File: src/rtl/alu_share_arb.sv
// Round-robin sequencer sharing one combinational ALU between two requesters.
// Accepts one operation at a time: latch operands, drive ALU for one cycle, hold the result until consumed.
module alu_share_arb #(
    parameter int unsigned W     = 32,
    parameter int unsigned CTR_W = 5
) (
    input  logic             clk,
    input  logic             rst_n,

    input  logic             req0_valid,
    output logic             req0_ready,
    input  logic [CTR_W-1:0] req0_ctr,
    input  logic [W-1:0]     req0_a,
    input  logic [W-1:0]     req0_b,

    input  logic             req1_valid,
    output logic             req1_ready,
    input  logic [CTR_W-1:0] req1_ctr,
    input  logic [W-1:0]     req1_a,
    input  logic [W-1:0]     req1_b,

    output logic             rsp0_valid,
    input  logic             rsp0_ready,
    output logic             rsp1_valid,
    input  logic             rsp1_ready,
    output logic [W-1:0]     rsp_c,
    output logic [2:0]       rsp_zero,

    output logic [CTR_W-1:0] alu_ctr,
    output logic [W-1:0]     alu_a,
    output logic [W-1:0]     alu_b,
    input  logic [W-1:0]     alu_c,
    input  logic [2:0]       alu_zero,

    output logic             busy
);

    typedef enum logic [1:0] {
        IDLE = 2'd0,
        EXEC = 2'd1,
        RESP = 2'd2
    } state_t;

    state_t           r_state;
    state_t           w_state_nxt;
    logic             r_last_grant;
    logic             r_gnt_id;
    logic [CTR_W-1:0] r_ctr;
    logic [W-1:0]     r_a;
    logic [W-1:0]     r_b;
    logic [W-1:0]     r_c;
    logic [2:0]       r_flags;

    logic             w_idle;
    logic             w_pick0;
    logic             w_pick1;
    logic             w_accept;
    logic             w_gnt;
    logic             w_rsp_done;

    // Tie-break favours the requester that did not win last; depends only on
    // req_valid, state and last_grant so rsp_ready never reaches req_ready.
    always_comb begin
        w_idle     = (r_state == IDLE);
        w_pick0    = req0_valid & (~req1_valid | r_last_grant);
        w_pick1    = req1_valid & (~req0_valid | ~r_last_grant);
        req0_ready = w_idle & w_pick0;
        req1_ready = w_idle & w_pick1;
        w_accept   = req0_ready | req1_ready;
        w_gnt      = req1_ready;
    end

    always_comb begin
        rsp0_valid = (r_state == RESP) & ~r_gnt_id;
        rsp1_valid = (r_state == RESP) &  r_gnt_id;
        w_rsp_done = (rsp0_valid & rsp0_ready) | (rsp1_valid & rsp1_ready);
        rsp_c      = r_c;
        rsp_zero   = r_flags;
        alu_ctr    = r_ctr;
        alu_a      = r_a;
        alu_b      = r_b;
        busy       = (r_state != IDLE);
    end

    always_comb begin
        w_state_nxt = r_state;
        unique case (r_state)
            IDLE:    if (w_accept)   w_state_nxt = EXEC;
            EXEC:                    w_state_nxt = RESP;
            RESP:    if (w_rsp_done) w_state_nxt = IDLE;
            default:                 w_state_nxt = IDLE;
        endcase
    end

    always_ff @(posedge clk or negedge rst_n) begin
        if (!rst_n) begin
            r_state <= IDLE;
        end else begin
            r_state <= w_state_nxt;
        end
    end

    // ALU inputs come straight from these registers, so they only move on clock edges.
    always_ff @(posedge clk or negedge rst_n) begin
        if (!rst_n) begin
            r_last_grant <= 1'b1;
            r_gnt_id     <= 1'b0;
            r_ctr        <= '0;
            r_a          <= '0;
            r_b          <= '0;
        end else if (w_accept) begin
            r_last_grant <= w_gnt;
            r_gnt_id     <= w_gnt;
            r_ctr        <= w_gnt ? req1_ctr : req0_ctr;
            r_a          <= w_gnt ? req1_a   : req0_a;
            r_b          <= w_gnt ? req1_b   : req0_b;
        end
    end

    always_ff @(posedge clk or negedge rst_n) begin
        if (!rst_n) begin
            r_c     <= '0;
            r_flags <= '0;
        end else if (r_state == EXEC) begin
            r_c     <= alu_c;
            r_flags <= alu_zero;
        end
    end

endmodule

File: config.mk
export PLATFORM = asap7
export DESIGN_NAME = alu_share_arb
export DESIGN_NICKNAME = d
export VERILOG_FILES = /design/src/rtl/alu_share_arb.sv
export SDC_FILE = /design/constraint.sdc
export NUM_CORES = 1
export LEC_CHECK = 0
export BUFFER_PORTS_ARGS = -buffer_cell BUFx2_ASAP7_75t_R
export CORE_MARGIN = 1
export CORE_UTILIZATION = 45
export CORNER = TC
export CTS_CLUSTER_SIZE = 14
export DETAILED_ROUTE_END_ITERATION = 6
export PLACE_DENSITY = 0.83
export SYNTH_ARGS = -nofsm -noshare
export SYNTH_HDL_FRONTEND = slang
export SYNTH_SLANG_ARGS = --single-unit
File: constraint.sdc
# times in ps, capacitances in fF
create_clock -name clk -period 230 [get_ports clk]
set_clock_uncertainty 5 [all_clocks]
set_input_delay 11.5 -clock clk [delete_from_list [all_inputs] [get_ports clk]]
set_output_delay 11.5 -clock clk [all_outputs]
set_load 2 [all_outputs]
==> results of run 1 <==
[registers in the layout, indices dropped and copies added (netlist names)]
signal	cells
alu_a	32
alu_b	32
alu_ctr	5
r_gnt_id	1
r_last_grant	1
r_state	2
rsp_c	32
rsp_zero	3
[worst reg2reg max path, stage delays in order (launching register included)]
cell	delay, ps
DFFASRHQNx1_ASAP7_75t_R	70
AND2x4_ASAP7_75t_R	26
INVx4_ASAP7_75t_R	7
OR3x2_ASAP7_75t_R	40
INVx4_ASAP7_75t_R	16
BUFx12f_ASAP7_75t_R	20
BUFx3_ASAP7_75t_R	30
AO21x1_ASAP7_75t_R	31
OA22x2_ASAP7_75t_R	24
[report_power, final]
| part | internal, uW | leakage (uW) | total, uW | switching [uW] |
|---|---|---|---|---|
| combinational | 1370 | 0.0985 | 2560 | 1190 |
| sequential | 982 | 0.0196 | 1130 | 153 |
| clock | 108 | 0.00210 | 316 | 208 |
[routing by layer]
layer  track usage  up-vias  routed length (um)
M1               -     3483                   -
M2          0.2541     5085                 920
M3          0.2733     1086                1907
M4         0.04769      232                 449
M5         0.06399        0                 246
M6               0        0                   0
M7               0        -                   0
[cell families (layout without fill, tap and decap cells)]
family,Yosys count,after routing
other cells,1,108
simple gates,113,113
buf+inv,218,965
compound gates,179,179
flops,108,108
[how the worst max path moves through the flow]
| stage | from | endpoint | slack (ps) |
|---|---|---|---|
| 5_1_grt | r_last_grant | alu_ctr[1] | -57 |
| 3_3_place_gp | r_last_grant | alu_a[3] | -28 |
| 4_1_cts | r_last_grant | req1_ready | -44 |
| 6_report | r_state[1] | alu_ctr[1] | -57 |
| 2_1_floorplan | r_state[0] | alu_a[0] | -40 |
| 3_5_place_dp | r_last_grant | alu_a[1] | -30 |
[cell type report]
| type | instances | area [um2] | area share |
|---|---|---|---|
| Clock buffer | 11 | 1.196 | 0.007808 |
| Clock inverter | 5 | 0.7290 | 0.004761 |
| Inverter | 181 | 8.136 | 0.05313 |
| Multi-Input combinational cell | 292 | 30.57 | 0.1997 |
| Sequential cell | 108 | 40.94 | 0.2674 |
| Tap cell | 98 | 2.858 | 0.01866 |
| Tie cell | 108 | 4.724 | 0.03085 |
| Timing Repair Buffer | 767 | 63.89 | 0.4173 |
| Timing Repair inverter | 1 | 0.07290 | 0.0004761 |
[metrics by stage]
step / hold WS (ps) / total power (uW) / setup TNS (ps) / cell area (um2) / instances
6_report: 4.132 / 4010 / -4148 / 153.1 / 1571
4_1_cts: -25.69 / 3483 / -2715 / 132.9 / 1361
2_1_floorplan: -20.17 / 2469 / -2486 / 87.55 / 726
5_1_grt: -0.1224 / 4095 / -4269 / 153.1 / 1571
3_5_place_dp: 25.28 / 2990 / -1672 / 111.5 / 1106
3_3_place_gp: 25.95 / 2969 / -1699 / 111.5 / 1106
[what timing repair did]
item | in CTS | in global routing
gates cloned | 6 | 17
hold buffers | 228 | 176
setup endpoints to repair | 74 | 110
resized for setup | 31 | 81
pin swaps | 5 | 49
setup buffers | 5 | 19
endpoints found under the hold margin | 173 | 101
[layout by cell type, fill, tap and decap left out, types with 2 or more instances in the layout]
master	synthesis	layout
BUFx12f_ASAP7_75t_R	2	26
NOR2x2_ASAP7_75t_R	0	12
BUFx2_ASAP7_75t_R	18	685
AO21x1_ASAP7_75t_R	106	105
BUFx4_ASAP7_75t_R	0	11
BUFx4f_ASAP7_75t_R	0	5
INVx4_ASAP7_75t_R	1	3
AND3x1_ASAP7_75t_R	3	2
BUFx6f_ASAP7_75t_R	12	21
INVx5_ASAP7_75t_R	0	2
DFFASRHQNx1_ASAP7_75t_R	108	108
INVx1_ASAP7_75t_R	178	177
BUFx16f_ASAP7_75t_R	0	2
OA22x2_ASAP7_75t_R	69	69
BUFx3_ASAP7_75t_R	5	26
NOR2x1_ASAP7_75t_R	105	93
INVx3_ASAP7_75t_R	1	2
TIEHIx1_ASAP7_75t_R	1	108
AND2x2_ASAP7_75t_R	2	2
OAI21x1_ASAP7_75t_R	3	3
==> impl_metrics.json, run 1 <==
{
  "insertedDiodeCount": 0,
  "pwr_density_cell_mw_per_mm2": 26190,
  "drt_first_iter_violations": 206,
  "worst_reg_to_reg_path_cell_count": 8,
  "dieHeight_um": 15.56,
  "yosys.area.top_type": "DFFASRHQNx1_ASAP7_75t_R",
  "crit_path_top_delay_cell": "DFFASRHQNx1_ASAP7_75t_R",
  "final_period_minus_worst_setup_slack_ps": 287.1,
  "postSynth.asyncResetShare": 1.000,
  "dominantRegCellSynth": "DFFASRHQNx1_ASAP7_75t_R",
  "die-area_um2": 242.1,
  "required_time_of_the_worst_setup_path_ps": 277,
  "synth_fa_ha_area_frac": 0,
  "failed_checks": "negative setup slack",
  "grt_usage": 0.1304,
  "timing.critical_path.to_type": "register",
  "slew_viol_final": 0,
  "leakagePower_uw": 0.1202,
  "cp_data_arrival_time_ps": 334,
  "routed_wire_length_per_instance_um": 2.242,
  "timing.critical_path.cells": "AND2x4 -> INVx4 -> OR3x2 -> INVx4 -> BUFx12f -> BUFx3 -> AO21x1 -> OA22x2",
  "routabilityCongestion": 0.5698,
  "synth.lib_cells_used.distinct": 20,
  "synthTopCellsByArea": "DFFASRHQNx1_ASAP7_75t_R 49%, OA22x2_ASAP7_75t_R 12%, AO21x1_ASAP7_75t_R 11%, NOR2x1_ASAP7_75t_R 11%, INVx1_ASAP7_75t_R 9.4%",
  "detail-route-antenna-nets": 0,
  "wire_length_of_the_first_global_routing_pass_mm": 4.048,
  "synth-compound-area-share": 0.2391,
  "ir_worst_vdd_mv": 9.455,
  "netlist.area_leader.share": 0.4947,
  "timing.rr.end": "alu_ctr[1]",
  "cts-buffers-inserted": 9,
  "via_count_of_the_first_global_routing_pass": 8031,
  "crit_path_max_fanout": 15,
  "synth_comb_area_leader": "compound AO/OA/AOI/OAI gates",
  "timing_worst_slew_pin_value_ps": 131.1,
  "crit_path_max_incr_delay_ps": 70,
  "final_hold_viol_count": 0,
  "run_status": "complete, but fails checks",
  "placement.setup.worst_slack_ps": -29.55,
  "rrSetupSlack_ps": -57,
  "port_buffers": 287,
  "hold_path.class": "in2async",
  "finalCoreUtilization": 0.8573,
  "post_synth_xor_area_fraction": 0,
  "std_cell_rows": 49,
  "num-fill-cells": 560,
  "netlist_top_cells_count": "178 x INVx1_ASAP7_75t_R, 108 x DFFASRHQNx1_ASAP7_75t_R, 106 x AO21x1_ASAP7_75t_R",
  "drt_wl_total_mm": 3.522,
  "via_per_inst": 6.293,
  "grt_setup_unrepaired": "yes",
  "critical_path_class": "reg2reg",
  "min_period_over_period": 1.248,
  "detailroute.via_count": 9886,
  "proportion_of_synthesized_chip_area_in_sequential_cells": 0.4947,
  "avgSynthCellArea_um2": 0.1337,
  "post_synth_inst_count": 619,
  "critPathLaunchType": "register",
  "clkLatencyLatePin_ps": 69,
  "clkTransAtPathRegs_ps": 35,
  "final_layout_size_suffix_gt1_frac": 0.5954,
  "initial_core_util": 0.4633,
  "cp_num_buf_inv": 4,
  "finalNetCount": 1647,
  "max-slew-margin-rel": 0.5904,
  "design.core.area_um2": 178.6,
  "yosys_register_bits": 108,
  "worst_slack_ps": -57.11,
  "worstSetupPathDepth": 8,
  "max_cap_violations": 0,
  "critical_path.reg2reg.startpoint": "r_state[1]",
  "area_growth_pct": 85.02,
  "yosys.cell_count.top_type": "INVx1_ASAP7_75t_R",
  "timing.final.setup_violations": 109,
  "synth-warning-count": 1,
  "max_freq_mhz": 3483,
  "grt_start_max_net_pins": 31,
  "clock_root_buffer_master": "BUFx4_ASAP7_75t_R",
  "h-tree-depth": 3,
  "cts_sinks": 108,
  "clock_tree_from_tritoncts": "built",
  "number_of_design_rule_violations_left_after_detail_routing": 0,
  "post-dp-hpwl_mm": 1.593,
  "simple_gate_area_share_of_the_yosys_netlist": 0.1203,
  "critPathTopFamily": "buffers and inverters",
  "cp_common_cell": "INVx4_ASAP7_75t_R",
  "die_x_um": 15.56,
  "grt_overflow_total": 0,
  "clock_path_buffers": 2,
  "io_pins": 288,
  "syn-cell-area_um2": 82.76,
  "drt-pass1-iter-count": 4
}
(Power assumes the default switching activity.)
==> inputs of run 2 (changes only) <==
Settings changed: CORE_UTILIZATION 45 to 49, PLACE_DENSITY 0.83 to not set, PLACE_DENSITY_LB_ADDON set to 0.12.
Clock period 230 ps to 304 ps, I/O delays scaled along.
==> run 2 against run 1 <==
- the flow still finishes with violations (negative setup slack)
- global-route usage decreased by 0.76 points
- routed wire length down 24%
- register-to-register slack improved by 57 ps
- flip-flop and latch count did not move
- worst setup slack improved by 57 ps
- clock power is 27% lower
- hold slack lost 0.64 ps
- via count fell by 11%
- non-clock buffer count down 68
- largest power group unchanged
==> impl_metrics.json, run 2 (synthesis gave the netlist of run 1 again) <==
{
  "run_status": "complete, but fails checks",
  "failed_checks": "negative setup slack",
  "mostFrequentLayoutCell": "BUFx2_ASAP7_75t_R",
  "grt_start_max_net_pins": 70,
  "layout.cells.most_common_list": "682 x BUFx2_ASAP7_75t_R, 178 x INVx1_ASAP7_75t_R, 108 x DFFASRHQNx1_ASAP7_75t_R, 108 x TIEHIx1_ASAP7_75t_R",
  "clkTransAtPathRegs_ps": 31,
  "critPathLaunchType": "register",
  "clock_root_buffer_master": "BUFx4_ASAP7_75t_R",
  "worst_reg_to_reg_path_cell_count": 7,
  "number_of_design_rule_violations_left_after_detail_routing": 0,
  "routed_wire_length_per_instance_um": 1.780,
  "timing_worst_slew_pin_value_ps": 197.6,
  "max-slew-margin-rel": 0.3825,
  "cts_sinks": 108,
  "finalNetCount": 1578,
  "insertedDiodeCount": 0,
  "cp_data_arrival_time_ps": 364,
  "ir_worst_vdd_mv": 6.439,
  "pwr_density_cell_mw_per_mm2": 19180,
  "clock_path_buffers": 2,
  "min_period_over_period": 1.002,
  "slew_viol_final": 0,
  "final_hold_viol_count": 0,
  "placed_area_um2": 108.9,
  "detail-route-antenna-nets": 0,
  "numPlacedInstances": 1083,
  "timing.final.setup_violations": 1,
  "clock_tree_from_tritoncts": "built",
  "final_layout_size_suffix_gt1_frac": 0.5652,
  "max_cap_violations": 0,
  "design.core.area_um2": 164.5,
  "final_period_minus_worst_setup_slack_ps": 304.6,
  "timing.rr.end": "alu_ctr[0]",
  "worst_slack_ps": -0.5883,
  "via_count_of_the_first_global_routing_pass": 7434,
  "wire_length_of_the_first_global_routing_pass_mm": 3.571,
  "dieHeight_um": 15.00,
  "rrSetupSlack_ps": -0.6,
  "via_per_inst": 5.864,
  "critical_path_class": "reg2reg",
  "clkLatencyLatePin_ps": 66,
  "setup_total_negative_slack_ps": -0.5883,
  "cts-buffers-inserted": 9,
  "grt_usage": 0.1228,
  "drt_first_iter_violations": 180,
  "routabilityCongestion": 0.5675,
  "port_buffers": 287,
  "detailroute.via_count": 8779,
  "std_cell_rows": 47,
  "area_growth_pct": 69.31,
  "timing.critical_path.to_type": "register",
  "grt_overflow_total": 0,
  "h-tree-depth": 3,
  "leakagePower_uw": 0.09847,
  "initial_core_util": 0.5032,
  "hold_path.class": "in2async",
  "max_freq_mhz": 3283,
  "drt-pass1-iter-count": 4,
  "crit_path_max_fanout": 69,
  "die-area_um2": 224.9,
  "post-layout-total-power_uw": 2688,
  "final_cell_count_no_fill": 1497,
  "final_non_filler_cell_area_um2": 140.1,
  "io_pins": 288,
  "critical_path.reg2reg.startpoint": "r_state[1]",
  "grt_setup_unrepaired": "yes",
  "drt_wl_total_mm": 2.664,
  "die_x_um": 15.00,
  "post-dp-hpwl_mm": 1.492,
  "required_time_of_the_worst_setup_path_ps": 363
}
==> run 2: cell types whose count changed in the layout (fill, tap and decap cells not counted), moves of 4 or more <==
cell / delta
BUFx4f_ASAP7_75t_R: -4
BUFx3_ASAP7_75t_R: -19
BUFx12f_ASAP7_75t_R: -24
NOR2x2_ASAP7_75t_R: -12
BUFx6f_ASAP7_75t_R: -14
NOR2x1_ASAP7_75t_R: +12
==> run 2: cell type report <==
cell class              instances  area (um2)
clock inverters                 2      0.2041
well taps                      94       2.741
clock buffers                  13       1.473
repair buffers                699       52.25
inverters                     181       8.019
multi-input cells             292       29.76
flip-flops and latches        108       40.94
tie cells                     108       4.724
fillers                       645       24.35
==> run 2: stage by stage <==
step / worst slack, ps / util / hold slack [ps]
finish: -0.5883 / 0.8520 / 3.496
global route: -2.631 / 0.8520 / 3.693
CTS: 2.783 / 0.7731 / -21.07
detailed placement: 22.78 / 0.6621 / 31.84
global placement: 24.86 / 0.6621 / 31.75
floorplan: 34.32 / - / -16.47
==> run 2: how the worst max path moves through the flow <==
stage / startpoint / to / slack (ps)
2_1_floorplan: r_state[0] / alu_a[0] / 34
3_3_place_gp: r_last_grant / alu_b[27] / 25
3_5_place_dp: r_last_grant / alu_b[28] / 23
4_1_cts: r_last_grant / req1_ready / 3
5_1_grt: r_state[1] / req1_ready / -3
6_report: r_state[1] / alu_ctr[0] / -0.6
==> run 2: metal layers <==
metal,share of wire,track usage,wire (um),up-vias
M3,0.50,0.2360,1341,791
M4,0.14,0.05626,369,170
M2,0.30,0.2495,792,4474
M1,-,-,-,3344
M6,0,0,0,0
M5,0.060,0.06617,161,0
M7,0,0,0,-
==> run 2: timing repair <==
action	CTS	global route
endpoints found under the setup margin	1	52
setup buffers	3	1
hold buffers	222	173
pin swaps	0	2
gates resized for setup	2	8
endpoints found under the hold margin	147	72
==> run 2: power breakdown <==
part / switching [uW] / internal, uW / total (uW) / leakage [uW]
clock: 140 / 92.0 / 232 / 0.00208
sequential: 99.0 / 743 / 842 / 0.0196
combinational: 780 / 834 / 1610 / 0.0768
==> run 2: worst max-delay path: stages, from the launching register on <==
cell	delay [ps]
DFFASRHQNx1_ASAP7_75t_R	66
AND2x4_ASAP7_75t_R	25
INVx4_ASAP7_75t_R	7
AO21x2_ASAP7_75t_R	28
BUFx6f_ASAP7_75t_R	31
AO21x1_ASAP7_75t_R	45
OA22x2_ASAP7_75t_R	27
BUFx2_ASAP7_75t_R	20
==> inputs of run 3 (changes only) <==
Settings changed: ABC_AREA set to 1, CORE_UTILIZATION 49 to 50.
==> run 3 against run 2 <==
- the flow still finishes with violations (negative setup slack)
- utilization decreased by 0.27 points
- first-iteration DRC count down 12%
- routed wire length increased by 14%
- critical path type unchanged
==> impl_metrics.json, run 3 <==
{
  "via_per_inst": 6.121,
  "area_growth_pct": 68.48,
  "regArea_um2": 40.94,
  "synth-compound-area-share": 0.2235,
  "cts_sinks": 108,
  "hold_path.class": "in2reg",
  "timing_worst_slew_pin_value_ps": 177.1,
  "grt_usage": 0.1340,
  "run_status": "complete, but fails checks",
  "multi_input_area_um2": 36.13,
  "final_layout_size_suffix_gt1_frac": 0.4983,
  "clock_tree_from_tritoncts": "built",
  "clock_root_buffer_master": "BUFx4_ASAP7_75t_R",
  "number_of_design_rule_violations_left_after_detail_routing": 0,
  "via_count_of_the_first_global_routing_pass": 8405,
  "max-slew-margin-rel": 0.4466,
  "critical_path_class": "reg2reg",
  "simple_gate_area_share_of_the_yosys_netlist": 0.1837,
  "dominantRegCellSynth": "DFFASRHQNx1_ASAP7_75t_R",
  "clock_path_buffers": 2,
  "wl_m3_mm": 1.503,
  "netlist.area_leader.share": 0.4621,
  "synth_comb_area_leader": "compound AO/OA/AOI/OAI gates",
  "ir_worst_vdd_mv": 10.60,
  "synth_fa_ha_area_frac": 0,
  "synth-warning-count": 1,
  "port_buffers": 287,
  "layout.cells.most_common_list": "709 x BUFx2_ASAP7_75t_R, 181 x INVx1_ASAP7_75t_R, 108 x DFFASRHQNx1_ASAP7_75t_R, 108 x TIEHIx1_ASAP7_75t_R, 106 x AND3x1_ASAP7_75t_R",
  "die_x_um": 15.31,
  "dieHeight_um": 15.31,
  "post-dp-hpwl_mm": 1.634,
  "failed_checks": "negative setup slack",
  "wl_m2_um": 829,
  "wire_length_of_the_first_global_routing_pass_mm": 3.986,
  "final_non_filler_cell_area_um2": 149.3,
  "synthTopCellsByArea": "DFFASRHQNx1_ASAP7_75t_R 46%, AND3x1_ASAP7_75t_R 10%, AOI21x1_ASAP7_75t_R 9.5%, OAI21x1_ASAP7_75t_R 9.2%, INVx1_ASAP7_75t_R 8.9%",
  "cts-buffers-inserted": 9,
  "final.hold.worst_slack_ps": 4.993,
  "cp_data_arrival_time_ps": 371,
  "grt_overflow_total": 0,
  "critPathLaunchType": "register",
  "post_synth_xor_area_fraction": 0,
  "num-fill-cells": 699,
  "drt-pass1-iter-count": 4,
  "detail-route-antenna-nets": 0,
  "final_hold_viol_count": 0,
  "timing.final.setup_violations": 4,
  "clkTransAtPathRegs_ps": 33,
  "netlist_top_cells_count": "181 x INVx1_ASAP7_75t_R, 108 x DFFASRHQNx1_ASAP7_75t_R, 106 x AND3x1_ASAP7_75t_R",
  "detailroute.via_count": 9861,
  "synth.lib_cells_used.distinct": 14,
  "worst_slack_ps": -5.402,
  "worst_reg_to_reg_path_cell_count": 7,
  "min_period_over_period": 1.018,
  "finalCoreUtilization": 0.8493,
  "post-layout-total-power_uw": 3144,
  "required_time_of_the_worst_setup_path_ps": 365,
  "proportion_of_synthesized_chip_area_in_sequential_cells": 0.4621,
  "drt_wl_total_mm": 3.038,
  "routed_wire_length_per_instance_um": 1.886,
  "mostFrequentLayoutCell": "BUFx2_ASAP7_75t_R",
  "placed_area_um2": 115.3,
  "hold-path-cell-count": 5,
  "design.core.area_um2": 175.7,
  "std_cell_rows": 49,
  "max_freq_mhz": 3232,
  "crit_path_max_fanout": 49,
  "yosys_register_bits": 108,
  "syn-cell-area_um2": 88.59,
  "finalNetCount": 1687,
  "grt_start_max_net_pins": 70,
  "avgSynthCellArea_um2": 0.1264,
  "postSynth.asyncResetShare": 1.000,
  "post_synth_inst_count": 701,
  "slew_viol_final": 0,
  "leakagePower_uw": 0.1073,
  "initial_core_util": 0.5041,
  "clkLatencyLatePin_ps": 66,
  "drt_first_iter_violations": 158,
  "die-area_um2": 234.4,
  "h-tree-depth": 3,
  "m4_length_um": 519,
  "pwr_density_cell_mw_per_mm2": 21070,
  "io_pins": 288,
  "yosys.area.top_type": "DFFASRHQNx1_ASAP7_75t_R",
  "insertedDiodeCount": 0,
  "routabilityCongestion": 0.5839,
  "max_cap_violations": 0,
  "route.top_layer_used": "M7",
  "timing.critical_path.to_type": "register",
  "final_period_minus_worst_setup_slack_ps": 309.4,
  "yosys.cell_count.top_type": "INVx1_ASAP7_75t_R"
}
run 3: changes by cell type in the layout (fill, tap and decap cells not counted), sizes merged, moves of 36 or more:
cell / delta
OA22: -69
AOI21: +72
AND3: +103
OAI21: +67
AO21: -69
NOR2: -104
NAND2: +73
BUF: +36
run 3: repair_timing:
item	in CTS	in global routing
pin swaps	0	2
setup buffers	3	4
hold buffers	240	184
endpoints found under the hold margin	137	104
endpoints found under the setup margin	2	2
gates cloned	0	3
resized for setup	0	12
run 3: worst max-delay path: stages, from the launching register on:
cell and delay [ps]:
DFFASRHQNx1_ASAP7_75t_R 67, BUFx3_ASAP7_75t_R 24, INVx1_ASAP7_75t_R 12, AOI21x1_ASAP7_75t_R 21, BUFx3_ASAP7_75t_R 55, AND3x1_ASAP7_75t_R 53
OAI21x1_ASAP7_75t_R 13, BUFx2_ASAP7_75t_R 22
run 3: final cells by class:
cell class	instances	share of cell area
timing repair buffer	736	0.3677
sequential	108	0.2743
multi-input combinational	363	0.2421
inverter	182	0.05343
tie	108	0.03165
tap	98	0.01915
clock buffer	12	0.009182
clock inverter	4	0.002540
run 3: cell families (layout without fill, tap and decap cells):
| kind of cell | after synthesis | after routing |
|---|---|---|
| AND/OR/NAND/NOR | 184 | 184 |
| flip-flops | 108 | 108 |
| buffers and inverters | 229 | 934 |
| other | 1 | 108 |
| AO/OA/AOI/OAI | 179 | 179 |
run 3: final timing paths:
| kind | from | end | slack, ps |
|---|---|---|---|
| worst max-delay path | r_last_grant | alu_b[1] | -5 |
| worst min-delay path | req1_b[1] | alu_b[1] | 5 |
| worst max register to register | r_last_grant | alu_b[1] | -5 |
| worst min register to register | rsp_c[5] | rsp_c[5] | 64 |
| max in group asynchronous | rst_n | r_last_grant | 177 |
| min in group asynchronous | rst_n | rsp_zero[2] | 5 |
run 3: metrics by stage:
| step | std cells | TNS (ps) | setup WS, ps |
|---|---|---|---|
| 2_1_floorplan | 808 | 0 | 48.34 |
| 3_3_place_gp | 1161 | 0 | 39.88 |
| 3_5_place_dp | 1161 | 0 | 34.01 |
| 4_1_cts | 1420 | -3.870 | -3.870 |
| 5_1_grt | 1611 | -29.79 | -5.600 |
| 6_report | 1611 | -12.46 | -5.402 |
run 3: routing by layer:
metal  global-route usage  vias up
M1                      -     3673
M2                 0.2779     4992
M3                 0.2676      990
M4                0.06246      198
M5                0.05302        4
M6                      0        4
M7                      0        -
run 3: report_power, final:
group          leakage, uW  switching, uW  internal [uW]  total [uW]
sequential          0.0192           69.8            749         819
combinational       0.0859           1130            956        2090
clock              0.00215            145           89.2         235
